===== src/rtl/run_detector_if.sv =====
// Serial-stream bus between a bit source and the run detector: the sample and
// control inputs from the source, plus the detection status returned to it.
interface run_detector_if #(
  parameter int LEN_W = 8,
  parameter int CNT_W = 8
);
  logic             in;
  logic             in_valid;
  logic             clear;
  logic             en_zero;
  logic             en_one;
  logic             out;
  logic             out_bit;
  logic [LEN_W-1:0] run_len;
  logic             hit;
  logic [CNT_W-1:0] hit_count;

  modport master (
    output in, in_valid, clear, en_zero, en_one,
    input  out, out_bit, run_len, hit, hit_count
  );

  modport slave (
    input  in, in_valid, clear, en_zero, en_one,
    output out, out_bit, run_len, hit, hit_count
  );
endinterface


===== src/rtl/run_detector.sv =====
// Run-length detector: flags RUN_LEN or more consecutive equal valid samples,
// with per-polarity enables, a saturating run length, a hit strobe and a hit counter.
module run_detector #(
  parameter int RUN_LEN = 4,
  parameter int LEN_W   = 8,
  parameter int CNT_W   = 8
) (
  input  logic         clk,
  input  logic         reset_n,
  run_detector_if.slave bus
);

  typedef enum logic [1:0] {
    IDLE  = 2'd0,
    COUNT = 2'd1,
    HIT   = 2'd2
  } state_t;

  localparam logic [LEN_W-1:0] RUN_MAX = LEN_W'(RUN_LEN);

  state_t           state, state_d;
  logic             last_bit, last_bit_d;
  logic [LEN_W-1:0] run_len_q, run_len_d;
  logic             hit_q, hit_d;
  logic [CNT_W-1:0] hit_count_q, hit_count_d;
  logic             in_pol_en;

  // NOTE: sequential state uses non-blocking assignments so every register
  // samples the pre-edge values regardless of statement order.
  always_ff @(posedge clk or negedge reset_n) begin
    if (!reset_n) begin
      state       <= IDLE;
      last_bit    <= 1'b0;
      run_len_q   <= '0;
      hit_q       <= 1'b0;
      hit_count_q <= '0;
    end else begin
      state       <= state_d;
      last_bit    <= last_bit_d;
      run_len_q   <= run_len_d;
      hit_q       <= hit_d;
      hit_count_q <= hit_count_d;
    end
  end

  // The enable that matters for a hit is the one of the run being extended,
  // i.e. the polarity of the incoming bit at the completing edge.
  assign in_pol_en = bus.in ? bus.en_one : bus.en_zero;

  // NOTE: every signal gets a default first, so no path leaves one unassigned
  // and no latch is inferred.
  always_comb begin
    state_d     = state;
    last_bit_d  = last_bit;
    run_len_d   = run_len_q;
    hit_d       = 1'b0;
    hit_count_d = hit_count_q;

    if (bus.clear) begin
      state_d     = IDLE;
      last_bit_d  = 1'b0;
      run_len_d   = '0;
      hit_count_d = '0;
    end else if (bus.in_valid) begin
      if (state == IDLE || bus.in != last_bit) begin
        state_d    = COUNT;
        last_bit_d = bus.in;
        run_len_d  = LEN_W'(1);
      end else if (state == COUNT) begin
        run_len_d = run_len_q + 1'b1;
        if (run_len_d == RUN_MAX) begin
          state_d = HIT;
          if (in_pol_en) begin
            hit_d       = 1'b1;
            hit_count_d = hit_count_q + 1'b1;
          end
        end
      end
      // Same bit while in HIT: run length stays saturated, nothing re-fires.
    end
  end

  // Enables are applied combinationally so they take effect mid-run.
  always_comb begin
    bus.out       = (state == HIT) && (last_bit ? bus.en_one : bus.en_zero);
    bus.out_bit   = last_bit;
    bus.run_len   = run_len_q;
    bus.hit       = hit_q;
    bus.hit_count = hit_count_q;
  end

endmodule


===== src/flat_wrapper.sv =====
// flat-port wrapper written by rule: the top's interface ports become plain ports
module run_detector_flat 
#(
  parameter int RUN_LEN = 4,
  parameter int LEN_W   = 8,
  parameter int CNT_W   = 8
)
  (clk, reset_n, bus_in, bus_in_valid, bus_clear, bus_en_zero, bus_en_one, bus_out, bus_out_bit, bus_run_len, bus_hit, bus_hit_count);
  run_detector_if #(.LEN_W(LEN_W), .CNT_W(CNT_W)) bus_i ();
  input  logic clk;
  input  logic reset_n;
  input wire logic [$bits(bus_i.in)-1:0] bus_in;
  input wire logic [$bits(bus_i.in_valid)-1:0] bus_in_valid;
  input wire logic [$bits(bus_i.clear)-1:0] bus_clear;
  input wire logic [$bits(bus_i.en_zero)-1:0] bus_en_zero;
  input wire logic [$bits(bus_i.en_one)-1:0] bus_en_one;
  output wire logic [$bits(bus_i.out)-1:0] bus_out;
  output wire logic [$bits(bus_i.out_bit)-1:0] bus_out_bit;
  output wire logic [$bits(bus_i.run_len)-1:0] bus_run_len;
  output wire logic [$bits(bus_i.hit)-1:0] bus_hit;
  output wire logic [$bits(bus_i.hit_count)-1:0] bus_hit_count;
  assign bus_i.in = bus_in;
  assign bus_i.in_valid = bus_in_valid;
  assign bus_i.clear = bus_clear;
  assign bus_i.en_zero = bus_en_zero;
  assign bus_i.en_one = bus_en_one;
  assign bus_out = bus_i.out;
  assign bus_out_bit = bus_i.out_bit;
  assign bus_run_len = bus_i.run_len;
  assign bus_hit = bus_i.hit;
  assign bus_hit_count = bus_i.hit_count;
  run_detector #(.RUN_LEN(RUN_LEN), .LEN_W(LEN_W), .CNT_W(CNT_W)) u_core (.clk(clk), .reset_n(reset_n), .bus(bus_i));
endmodule

===== config.mk =====
export PLATFORM = ihp-sg13g2
export DESIGN_NAME = run_detector_flat
export DESIGN_NICKNAME = d
export VERILOG_FILES = /design/src/rtl/run_detector_if.sv /design/src/rtl/run_detector.sv /design/src/flat_wrapper.sv
export SDC_FILE = /design/constraint.sdc
export NUM_CORES = 1
export LEC_CHECK = 0
export ABC_CLOCK_PERIOD_IN_PS = 1300
export BUFFER_PORTS_ARGS = -buffer_cell sg13g2_buf_4
export CAP_MARGIN = 20
export CORE_UTILIZATION = 25
export DETAILED_ROUTE_END_ITERATION = 6
export PLACE_DENSITY_LB_ADDON = 0.12
export SYNTH_ARGS = -nofsm -noshare
export SYNTH_HDL_FRONTEND = slang
export SYNTH_SLANG_ARGS = --single-unit

===== constraint.sdc =====
create_clock -name clk -period 1.3 [get_ports clk]
set_clock_uncertainty 0.2 [all_clocks]
set_input_delay 0.325 -clock clk [delete_from_list [all_inputs] [get_ports clk]]
set_output_delay 0.325 -clock clk [all_outputs]
set_load 0.05 [all_outputs]

# Word level (Yosys, flattened, before mapping)
# Cells that the tools add are included.
classes:
  eq_ne: 5
  add_sub_neg: 2
  muxes: 26
  reduce_logical: 14
op_table:
  columns: ["op", "count"]
  rows:
  - ["$mux 8", 10]
  - ["$add 8x1->8 const B", 2]
  - ["$mux 1", 11]
  - ["$mux 2", 5]
  - ["$reduce_bool 2->1", 5]
  - ["$eq 8x3->1 const B", 1]
  - ["$reduce_bool 3->1", 2]
  - ["$reduce_and 5->1", 1]
  - ["$reduce_and 2->1", 2]
  - ["$reduce_and 3->1", 1]
  - ["$eq 2x1->1 const B", 1]
  - ["$eq 2x2->1 const B", 1]
  - ["$logic_not 2->1", 1]
  - ["$ne 2x2->1 const B", 1]
  - ["$logic_and 1x1->1", 1]
  - ["$logic_or 1x1->1", 1]
  - ["$ne 1x1->1", 1]
word_totals:
  elab_cells: 52
  out_inout_bits: 19
  reg_bits: 20
  inputBits: 7

# Depth between registers and ports, before layout
# Gate-level depths: netlist (run 1).
logic_depth:
  word_depth: 7
  ltp_mapped: 6
  ltp_nobuf: 4

# Worst setup path before layout (run 1)
# OpenSTA, ideal clock, no wires.
synth_path:
  path_kind: "register -> register"
  startpoint: "reg u_core.run_len_q[1] (netlist: u_core.bus.run_len[1])"
  endpoint: "reg u_core.hit_count_q[4] (netlist: u_core.bus.hit_count[4])"
  required_time_ns: 0.978
  setup_ns: 0.122
  path_slack_ns: -0.185
  t_arrival_ns: 1.163
  stages_incl_launch_ff: 6
  period_less_slack_ns: 1.485
  n_path_buf: 1
  path_cell_list: "dfrbpq_1 > nand3b_1 > or4_1 > buf_4 > nor4_1 > mux2_1"
synth_via:
  elab_chain_len: 4
synth_lines:
  columns: ["item", "line_no", "source"]
  rows:
  - ["start, declared", "run_detector.sv:23", "logic [LEN_W-1:0] run_len_q, run_len_d;"]
  - ["start signal, assigned", "run_detector.sv:40", "run_len_q <= run_len_d;"]
  - ["$add 8x1->8", "run_detector.sv:70", "run_len_d = run_len_q + 1'b1;"]
  - ["$eq 8x3->1", "run_detector.sv:71", "if (run_len_d == RUN_MAX) begin"]
  - ["$reduce_bool 2->1 (no source line)", null, null]
  - ["$reduce_and 5->1 (no source line)", null, null]
  - ["end signal, assigned", "run_detector.sv:42", "hit_count_q <= hit_count_d;"]
  - ["end, declared", "run_detector.sv:25", "logic [CNT_W-1:0] hit_count_q, hit_count_d;"]
# No other way between the ends.
# A chain may end at the register's enable or synchronous reset.

# Worst setup path after layout (run 1)
layout_path:
  startpoint: "reg u_core.state[0]"
  endpoint: "reg u_core.hit_count_q[1] (netlist: u_core.bus.hit_count[1])"
layout_via:
  elab_chain_len: 4
  elab_cells_between_ends: 6
  classes_between: "eq/ne: 2; reduce/logical: 4"
layout_lines:
  columns: ["item", "line_no", "source"]
  rows:
  - ["start, declared", "run_detector.sv:21", "state_t state, state_d;"]
  - ["start signal, assigned", "run_detector.sv:38", "state <= state_d;"]
  - ["$logic_not 2->1", "run_detector.sv:65", "if (state == IDLE || bus.in != last_bit) begin"]
  - ["$logic_or 1x1->1", "run_detector.sv:65", null]
  - ["$ne 2x2->1 (no source line)", null, null]
  - ["$reduce_and 5->1 (no source line) *", null, null]
# Every way passes the cells marked *; elsewhere a longest branch is shown, timed or not.

==> results of run 1 <==
-- cells in the final DEF, fill, tap and decap left out, drive strengths merged, types with 3 or more instances in the layout --
cell type / count
nor4: 7
inv: 9
or2: 4
nand2b: 7
dfrbpq: 20
or3: 4
o21ai: 7
a21oi: 7
nor2b: 8
buf: 68
nor2: 12
nand4: 4
nand3: 4
nor3: 7
a21o: 3
mux2: 10
nand3b: 3
nand2: 6
-- power by group --
part           internal (W)  switching (W)
logic             0.0000474      0.0000603
registers          0.000840     0.00000332
clock network      0.000167       0.000151
-- state kept, by name (all words and copies together) (netlist names) --
| register | cells |
|---|---|
| u_core.bus.hit | 1 |
| u_core.bus.hit_count | 8 |
| u_core.bus.out_bit | 1 |
| u_core.bus.run_len | 8 |
| u_core.state | 2 |
-- stage by stage --
stage          total power, W  instance area [um2]  setup slack, ns  std cells   TNS (ns)
6_report             0.001270                 2938         0.004921        197          0
3_5_place_dp        0.0009605                 2787          -0.1567        187     -1.544
3_3_place_gp        0.0009598                 2787          -0.1279        187     -1.464
5_1_grt              0.001316                 2938         -0.04187        197    -0.2375
2_1_floorplan       0.0009061                 2212         -0.04823        135    -0.1414
4_1_cts              0.001278                 2905        -0.001949        195  -0.003641
-- final cells by class --
class                      instances  area, um2
sequential                        20       1005
clock buffer                       8      94.35
fill                             551       5380
inverter                           9      48.99
timing repair buffer              60      664.1
multi-input combinational        100       1125
-- per-layer routing --
| layer | vias to the layer above | global-route usage | share of wire |
|---|---|---|---|
| Metal1 | 616 | - | - |
| Metal5 | - | 0 | 0 |
| Metal3 | 5 | 0.06871 | 0.47 |
| Metal2 | 499 | 0.09471 | 0.53 |
| Metal4 | 0 | 0 | 0.0039 |
-- timing repair --
item,in CTS,in global routing
setup endpoints to repair,2,13
gates resized for setup,4,4
pin swaps,0,5
hold endpoints to repair,0,0
setup buffers,0,2
-- worst max-delay path: cells and delay by family, from the launching register on --
kind,cells,cell delay (ns)
buf+inv,1,0.11
mux,1,0.18
simple gates,3,0.49
flops,1,0.20
-- worst max-delay path by stage --
stage	from	endpoint	slack (ns)	depth (start not counted)
detailed placement	bus_in_valid	u_core.bus.hit_count[2]	-0.16	6
CTS	u_core.bus.run_len[6]	u_core.bus.hit_count[1]	-0.002	5
global placement	bus_in_valid	u_core.bus.hit_count[1]	-0.13	6
global route	u_core.state[0]	u_core.bus.hit_count[1]	-0.04	5
floorplan	u_core.bus.run_len[1]	u_core.bus.hit_count[1]	-0.05	5
finish	u_core.state[0]	u_core.bus.hit_count[1]	0.005	5
-- cells by family (layout without fill, tap and decap cells) --
logic type,Yosys count,in the layout,share of synthesized area
buf+inv,15,77,0.04689
mux,10,10,0.08525
flops,20,20,0.4604
simple gates,70,70,0.3112
compound gates,19,19,0.08950
xor+xnor,1,1,0.006820
==> flow_summary_export.csv, run 1 <==
group,metric,value,unit
status,status,"completed",
clock_network,cts_tree,"built",
route,wl_metal2,2322,um
setup_path,max_stage_delay,0.23,ns
sta,fin_hold_ws,0.1343,ns
sta,period_share,0.9962,
route,drtPass1Iterations,4,
finish,final_util,0.3532,
route,route.metal3.wl,2038,um
setup_path,r2r_slack,0.005,ns
sta,period_minus_slack,1.295,ns
finish,diodes,0,
floorplanning,die_h,127.3,um
floorplanning,start_util,0.2559,
setup_path,cp_max_fo,7,
global_route,grt_overflow,0,
pwr,irDropWorstVdd,2.662,mV
finish,nNetsFinal,203,
finish,drive_gt1_frac,0.3198,
logic_synthesis,synth_seq_area_share,0.4604,
logic_synthesis,ys_seq_elements,20,
floorplanning,dieWidth,127.3,um
floorplanning,core-area,8317,um2
sta,max_freq,772.2,MHz
logic_synthesis,yosysMostFrequentCell,"dfrbpq_1",
global_route,grt_pass1_wl,6991,um
finish,syn_to_final_growth,38.02,%
logic_synthesis,synth-main-ff-cell,"dfrbpq_1",
logic_synthesis,netlist_top_cells_area,"dfrbpq_1, mux2_1, nor2_1",
sta,maxSlewViolCount,0,
clock_network,cts_buffer_depth,2,
route,drc,0,
floorplanning,placementRows,24,
route,num_vias,1120,
logic_synthesis,syn_area,2128,um2
global_route,grt_antenna_before_repair,0,
placed_design,hpwlAfterDp,3593,um
pwr,power_leakage,351.2,nW
floorplanning,io_pins,26,
sta,setup_viol,0,
placed_design,port_buffers,25,
logic_synthesis,synthTopCellsByCount,"dfrbpq_1, nor2_1, mux2_1",
flow_run,maxCapViolations,0,
sta,rsz0062_at_grt,"true",
setup_path,cpMaxStageDelayCell,"or4_1",
logic_synthesis,syn_inst,135,
route,wl_per_cell,22.22,um
clock_network,clkTransAtPathRegs,0.05,ns
route,vias_per_cell,5.685,
route,routed_wl,4378,um
setup_path,start_kind,"flop",
logic_synthesis,yosysTopAreaCell,"dfrbpq_1",
logic_synthesis,syn_nets,142,
global_route,grtUsageTotal,0.04015,
clock_network,numCtsBuffers,5,
floorplanning,nWellTaps,0,
route,detail-route-antenna-nets,0,
sta,slew_headroom,0.9408,
placed_design,place.gp.congestion,0.4628,
sta,drv_fanout,0,
floorplanning,die-area,16200,um2
clock_network,cts_max_level,2,
setup_path,crit_arrival,1.18,ns
route,drtIter0Drc,70,
setup_path,r2r_end,"u_core.bus.hit_count[1]",
setup_path,crit_chain,"nand3b_1, or4_1, buf_4, nor4_2, mux2_1",
logic_synthesis,yosys.area.top_type_share,0.4604,
setup_path,required,1.18,ns
sta,hold_viol,0,
global_route,grt_pass1_vias,1161,
setup_path,critPathCaptureType,"flop",
route,wl_metal4,17,um
setup_path,critPathKind,"flop to flop",
global_route,grt_max_degree,9,
clock_network,ctsHoldBuffers,0,
logic_synthesis,synth.distinct_cells,26,
sta,worst_slew_pin_slew,0.1485,ns
pwr,p_per_area,432.4,nW/um2
clock_network,clock-root-buffer,"buf_4",
clock_network,clk_latency,0.19,ns
logic_synthesis,yosys_warnings,1,
clock_network,cts_sinks,20,
logic_synthesis,synth_area_per_cell,15.77,um2
setup_path,reg2reg_from,"u_core.state[0]",
min_path,hold_class,"input port to async pin",
setup_path,r2r_cells,5,
No activity file was read; power rests on OpenSTA's default activity.
==> inputs of run 2 (changes only) <==
--- a/config.mk
+++ b/config.mk
@@ -5,12 +5,14 @@
 export SDC_FILE = /design/constraint.sdc
 export NUM_CORES = 1
 export LEC_CHECK = 0
+export ABC_AREA = 1
 export ABC_CLOCK_PERIOD_IN_PS = 1300
 export BUFFER_PORTS_ARGS = -buffer_cell sg13g2_buf_4
 export CAP_MARGIN = 20
 export CORE_UTILIZATION = 25
 export DETAILED_ROUTE_END_ITERATION = 6
 export PLACE_DENSITY_LB_ADDON = 0.12
+export REMOVE_ABC_BUFFERS = 1
 export SYNTH_ARGS = -nofsm -noshare
 export SYNTH_HDL_FRONTEND = slang
 export SYNTH_SLANG_ARGS = --single-unit
==> run 2 against run 1 <==
  * The flow now finishes with violations (setup timing)
  * Hold slack worse by 0.058 ns
  * Clock power down 13%
  * Combinational power up 20%
  * Clock-buffer cell count down 3
  * Sequential power up 0.6%
  * Sequential cell count unchanged
  * Total power down 1.0%
  * Setup slack worse by 0.086 ns
  * Critical endpoint is now u_core.bus.run_len[4]
==> flow_summary_export.csv, run 2 <==
group,metric,value,unit
logic_synthesis,synth.distinct_cells,23,
sta,max_freq,724.1,MHz
pwr,pwr-share-comb,0.103,
clock_network,cts_sinks,20,
logic_synthesis,synth_mux_area_frac,0,
sta,drv_fanout,0,
setup_path,r2r_cells,12,
logic_synthesis,synth_comb_area_leader,"simple AND/OR/NAND/NOR gates",
logic_synthesis,synth_xor_area_frac,0.05818,
setup_path,start_kind,"flop",
sta,period_share,1.062,
logic_synthesis,syn_inst,135,
logic_synthesis,synthTopCellsByCount,"nand3_1, nand2_1, dfrbpq_1",
logic_synthesis,yosys.area_share.simple,0.3227,
logic_synthesis,synth_seq_area_share,0.4909,
setup_path,critPathKind,"flop to flop",
setup_path,r2r_slack,-0.08,ns
pwr,power_leakage,311.4,nW
sta,fin_hold_ws,0.07667,ns
min_path,hold_class,"input port to flop",
finish,final_area,2932,um2
floorplanning,io_pins,26,
logic_synthesis,synth_compound_area_frac,0.07362,
route,drc,0,
route,drtIter0Drc,46,
clock_network,cts_buffer_depth,2,
sta,worst_slew_pin_slew,0.2101,ns
logic_synthesis,yosysMostFrequentCell,"nand3_1",
route,detail-route-antenna-nets,0,
floorplanning,dieWidth,124.4,um
finish,ff_latch_area,981.6,um2
route,top_layer_used,"Metal4",
route,routed_wl,4346,um
finish,drive_gt1_frac,0.2658,
global_route,grtUsageTotal,0.03930,
global_route,grt_pass1_vias,1175,
route,route.metal3.wl,1961,um
placed_design,port_buffers,25,
setup_path,critPathCaptureType,"flop",
pwr,irDropWorstVdd,4.249,mV
logic_synthesis,synth_area_per_cell,14.78,um2
placed_design,place.gp.congestion,0.4933,
logic_synthesis,synth-main-ff-cell,"dfrbpq_1",
finish,multiInputGateArea,948.9,um2
sta,hold_viol,0,
global_route,grt_max_degree,9,
sta,rsz0062_at_grt,"true",
finish,final_common_cell,"buf_1",
placed_design,placed_area,2669,um2
finish,diodes,0,
placed_design,hpwlAfterDp,3454,um
sta,timing.final.ws_setup,-0.08098,ns
route,drtPass1Iterations,4,
finish,final_cell_mix,"buf_1, buf_4, nand3_1, nand2_1, dfrbpq_1",
clock_network,ctsHoldBuffers,0,
setup_path,crit_arrival,1.25,ns
global_route,grt_antenna_before_repair,0,
pwr,p_int,0.001041,W
route,wl_per_cell,19.58,um
flow_run,maxCapViolations,0,
logic_synthesis,yosys_warnings,1,
pwr,seqPwrFrac,0.676,
floorplanning,placementRows,23,
clock_network,clk_latency,0.19,ns
global_route,grt_overflow,0,
sta,slew_headroom,0.9162,
placed_design,pre_cts_slack,-0.2394,ns
pwr,swShare,0.1713,
route,num_vias,1140,
logic_synthesis,yosys.area.top_type_share,0.4909,
clock_network,clkTransAtPathRegs,0.04,ns
finish,nNetsFinal,231,
status,violations,"setup timing",
logic_synthesis,netlist_top_cells_area,"dfrbpq_1, nand3_1, nand2_1",
logic_synthesis,yosysTopAreaCell,"dfrbpq_1",
sta,setup_viol,13,
clock_network,clock-root-buffer,"buf_4",
clock_network,cts_tree,"built",
sta,period_minus_slack,1.381,ns
finish,fill_cells,518,
clock_network,cts_max_level,2,
floorplanning,die_h,124.4,um
setup_path,cp_max_fo,2,
status,status,"finished with violations",
global_route,grt_pass1_wl,6811,um
logic_synthesis,ys_seq_elements,20,
sta,maxSlewViolCount,0,
finish,syn_to_final_growth,46.91,%
pwr,power_switching,0.0002153,W
pwr,p_per_area,428.7,nW/um2
clock_network,numCtsBuffers,5,
min_path,whs_path_depth,2,
setup_path,required,1.17,ns
pwr,clkPwrFrac,0.221,
floorplanning,nWellTaps,0,
floorplanning,core-area,7720,um2
sta,tns,-0.6990,ns
floorplanning,die-area,15460,um2
route,wl_metal2,2279,um
logic_synthesis,syn_area,1996,um2
route,vias_per_cell,5.135,
route,wl_metal4,106,um
floorplanning,start_util,0.2585,
==> run 2: worst paths after layout <==
check / start / endpoint
min in group asynchronous: reset_n / u_core.bus.hit_count[7]
hold reg to reg: u_core.bus.run_len[7] / u_core.bus.run_len[7]
max in group asynchronous: reset_n / u_core.bus.run_len[6]
hold / removal: bus_clear / u_core.bus.hit
setup reg to reg: u_core.bus.run_len[2] / u_core.bus.run_len[4]
setup / recovery: u_core.bus.run_len[2] / u_core.bus.run_len[4]
==> run 2: what timing repair did <==
action / 4_1_cts / 5_1_grt
pin swaps: 3 / 7
endpoints found under the setup margin: 12 / 20
setup buffers: 6 / 18
hold endpoints to repair: 0 / 0
resized for setup: 5 / 13
==> run 2: area by class of cell <==
class | instances | share of cell area
Multi-Input combinational cell | 98 | 0.3236
Clock buffer | 5 | 0.02475
Timing Repair Buffer | 85 | 0.2890
Inverter | 14 | 0.02785
Sequential cell | 20 | 0.3348
==> run 2: worst max-delay path: stages, from the launching register on <==
cell	delay, ns
dfrbpq_1	0.18
nand3_1	0.13
buf_1	0.11
buf_1	0.07
buf_1	0.06
buf_1	0.06
buf_1	0.06
buf_1	0.06
buf_2	0.08
nor2_2	0.07
inv_2	0.04
a21oi_2	0.08
o21ai_1	0.07
==> run 2: per-layer routing <==
metal	vias up	GRT usage
Metal5	-	0
Metal4	0	0.002134
Metal3	13	0.06633
Metal2	485	0.09207
Metal1	642	-
==> run 2: kinds of logic (layout without fill, tap and decap cells) <==
| kind of cell | after synthesis | in the layout |
|---|---|---|
| AND/OR/NAND/NOR | 74 | 74 |
| flip-flops | 20 | 20 |
| buffers and inverters | 17 | 104 |
| AO/OA/AOI/OAI | 16 | 16 |
| XOR/XNOR | 8 | 8 |
==> run 2: power groups by stage <==
stage          combinational [W]  sequential, W  clock (W)
6_report                0.000130       0.000849   0.000278
5_1_grt                 0.000144       0.000849   0.000313
4_1_cts                 0.000124       0.000848   0.000290
3_5_place_dp            0.000121       0.000858          0
3_3_place_gp            0.000120       0.000858          0
2_1_floorplan          0.0000390       0.000876          0
==> run 2: through the flow <==
stage	total power, W	util	instances
floorplan	0.0009150	-	132
global placement	0.0009787	0.3457	202
detailed placement	0.0009792	0.3457	202
CTS	0.001261	0.3643	213
global route	0.001306	0.3798	222
finish	0.001257	0.3798	222
==> inputs of run 3 (changes only) <==
--- a/config.mk
+++ b/config.mk
@@ -9,6 +9,7 @@
 export ABC_CLOCK_PERIOD_IN_PS = 1300
 export BUFFER_PORTS_ARGS = -buffer_cell sg13g2_buf_4
 export CAP_MARGIN = 20
+export CORE_ASPECT_RATIO = 1.1
 export CORE_UTILIZATION = 25
 export DETAILED_ROUTE_END_ITERATION = 6
 export PLACE_DENSITY_LB_ADDON = 0.12
==> run 3 against run 2 <==
  * The run still ends with setup timing unresolved
  * First-iteration DRC count is 22% higher
  * Hold slack better by 0.0017 ns
  * Largest cell class unchanged
  * Cell count is 2.7% lower
==> flow_summary_export.csv, run 3 (synthesis results as in run 2) <==
group,metric,value,unit
status,status,"finished with violations",
status,violations,"setup timing",
clock_network,cts_sinks,20,
global_route,grt_antenna_before_repair,0,
floorplanning,nWellTaps,0,
pwr,power_leakage,313.9,nW
sta,worst_slew_pin_slew,0.2150,ns
setup_path,crit_chain,"nand3_1, nor3_2, nand3_1, nand2_1, nand3_1, nor2b_2, buf_8, nand3_1, nand2_1",
floorplanning,dieWidth,120.2,um
finish,fill_cells,496,
sta,fin_hold_ws,0.07838,ns
setup_path,critPathCaptureType,"flop",
finish,final_common_cell,"buf_1",
flow_run,maxCapViolations,0,
route,drtPass1Iterations,4,
sta,drv_fanout,0,
setup_path,r2r_cells,9,
clock_network,numCtsBuffers,5,
min_path,hold_class,"input port to flop",
clock_network,cts_tree,"built",
route,routed_wl,4367,um
route,wl_per_cell,20.22,um
floorplanning,die_h,128.7,um
clock_network,cts_max_level,2,
setup_path,r2r_end,"u_core.bus.hit_count[5]",
sta,rsz0062_at_grt,"true",
sta,max_freq,737.0,MHz
route,drtIter0Drc,56,
route,drc,0,
global_route,grt_pass1_wl,6847,um
setup_path,critPathKind,"flop to flop",
route,vias_per_cell,5.213,
clock_network,clkTransAtPathRegs,0.04,ns
sta,maxSlewViolCount,0,
setup_path,crit_top_cell,"nand3_1",
sta,timing.final.ws_setup,-0.05676,ns
floorplanning,core-area,7664,um2
sta,period_minus_slack,1.357,ns
floorplanning,io_pins,26,
sta,hold_viol,0,
placed_design,hpwlAfterDp,3432,um
setup_path,r2r_slack,-0.06,ns
pwr,irDropWorstVdd,4.866,mV
finish,final_cell_mix,"buf_1, buf_4, nand3_1, nand2_1, dfrbpq_1",
clock_network,cts_buffer_depth,2,
clock_network,clock-root-buffer,"buf_4",
global_route,grt_max_degree,9,
clock_network,clk_latency,0.19,ns
finish,syn_to_final_growth,46.36,%
pwr,power.total,0.001265,W
setup_path,required,1.17,ns
setup_path,crit_arrival,1.23,ns
finish,drive_gt1_frac,0.2685,
sta,slew_headroom,0.9143,
global_route,grtUsageTotal,0.04102,
pwr,p_per_area,432.9,nW/um2
floorplanning,placementRows,24,
floorplanning,die-area,15470,um2
setup_path,cp_max_fo,4,
setup_path,start_kind,"flop",
setup_path,worstSetupStartpoint,"u_core.bus.run_len[2]",
setup_path,crit_end,"u_core.bus.hit_count[5]",
setup_path,cpMaxStageDelayCell,"dfrbpq_1",
sta,period_share,1.044,
finish,nNetsFinal,225,
finish,diodes,0,
global_route,grt_pass1_vias,1156,
setup_path,max_stage_delay,0.18,ns
sta,setup_viol,12,
route,num_vias,1126,
setup_path,reg2reg_from,"u_core.bus.run_len[2]",
floorplanning,start_util,0.2604,
global_route,grt_overflow,0,
placed_design,place.gp.congestion,0.4981,
placed_design,port_buffers,25,
route,detail-route-antenna-nets,0,
[run 3: changes by cell type in the layout (fill, tap and decap cells not counted)]
cell,before,now
buf_2,9,7
buf_8,2,5
a21oi_1,4,5
buf_4,30,29
buf_1,49,43
a21oi_2,3,2
[run 3: worst min-delay path by stage]
stage,from,end,slack (ns),cells after the start
detailed placement,u_core.bus.hit_count[7],u_core.bus.hit_count[7],0.12,2
global route,bus_clear,u_core.bus.hit,0.07,2
CTS,bus_clear,u_core.bus.hit,0.07,2
floorplan,u_core.state[0],u_core.state[0],0.09,2
global placement,u_core.bus.hit_count[7],u_core.bus.hit_count[7],0.12,2
finish,bus_clear,u_core.bus.hit,0.08,2
[run 3: where the power goes]
group	internal (W)	switching (W)
Combinational	0.0000577	0.0000759
Sequential	0.000845	0.00000438
Clock	0.000141	0.000139
[run 3: per-layer routing]
metal / up-vias / GRT usage / share of wire / wire (um)
Metal1: 630 / - / - / -
Metal2: 478 / 0.09682 / 0.55 / 2410
Metal3: 18 / 0.07024 / 0.44 / 1910
Metal4: 0 / 0 / 0.011 / 46
Metal5: - / 0 / 0 / 0
[run 3: cell type report]
class	count	area, um2	area share
Clock buffer	5	72.58	0.02484
Inverter	14	81.65	0.02795
Multi-Input combinational cell	98	943.5	0.3230
Sequential cell	20	981.6	0.3360
Timing Repair Buffer	79	841.9	0.2882
[run 3: what timing repair did]
| action | CTS | global route |
|---|---|---|
| setup endpoints to repair | 12 | 20 |
| pin swaps | 4 | 8 |
| setup buffers | 3 | 23 |
| hold buffers | 0 | 0 |
| resized for setup | 6 | 12 |
| gates cloned | 0 | 0 |
[run 3: critical path, delay by kind of cell, from the launching register on]
family | cells | cell delay [ns]
flip-flops | 1 | 0.18
buffers and inverters | 1 | 0.10
AND/OR/NAND/NOR | 8 | 0.75
[run 3: per-stage QoR]
step	cells	cell area, um2	TNS, ns	utilization	worst slack [ns]
2_1_floorplan	132	1967	-3.830	-	-0.2322
3_3_place_gp	200	2653	-2.389	0.3461	-0.1818
3_5_place_dp	200	2653	-2.880	0.3461	-0.2413
4_1_cts	208	2792	-0.3700	0.3643	-0.06445
5_1_grt	216	2921	-2.004	0.3812	-0.1716
6_report	216	2921	-0.4632	0.3812	-0.05676
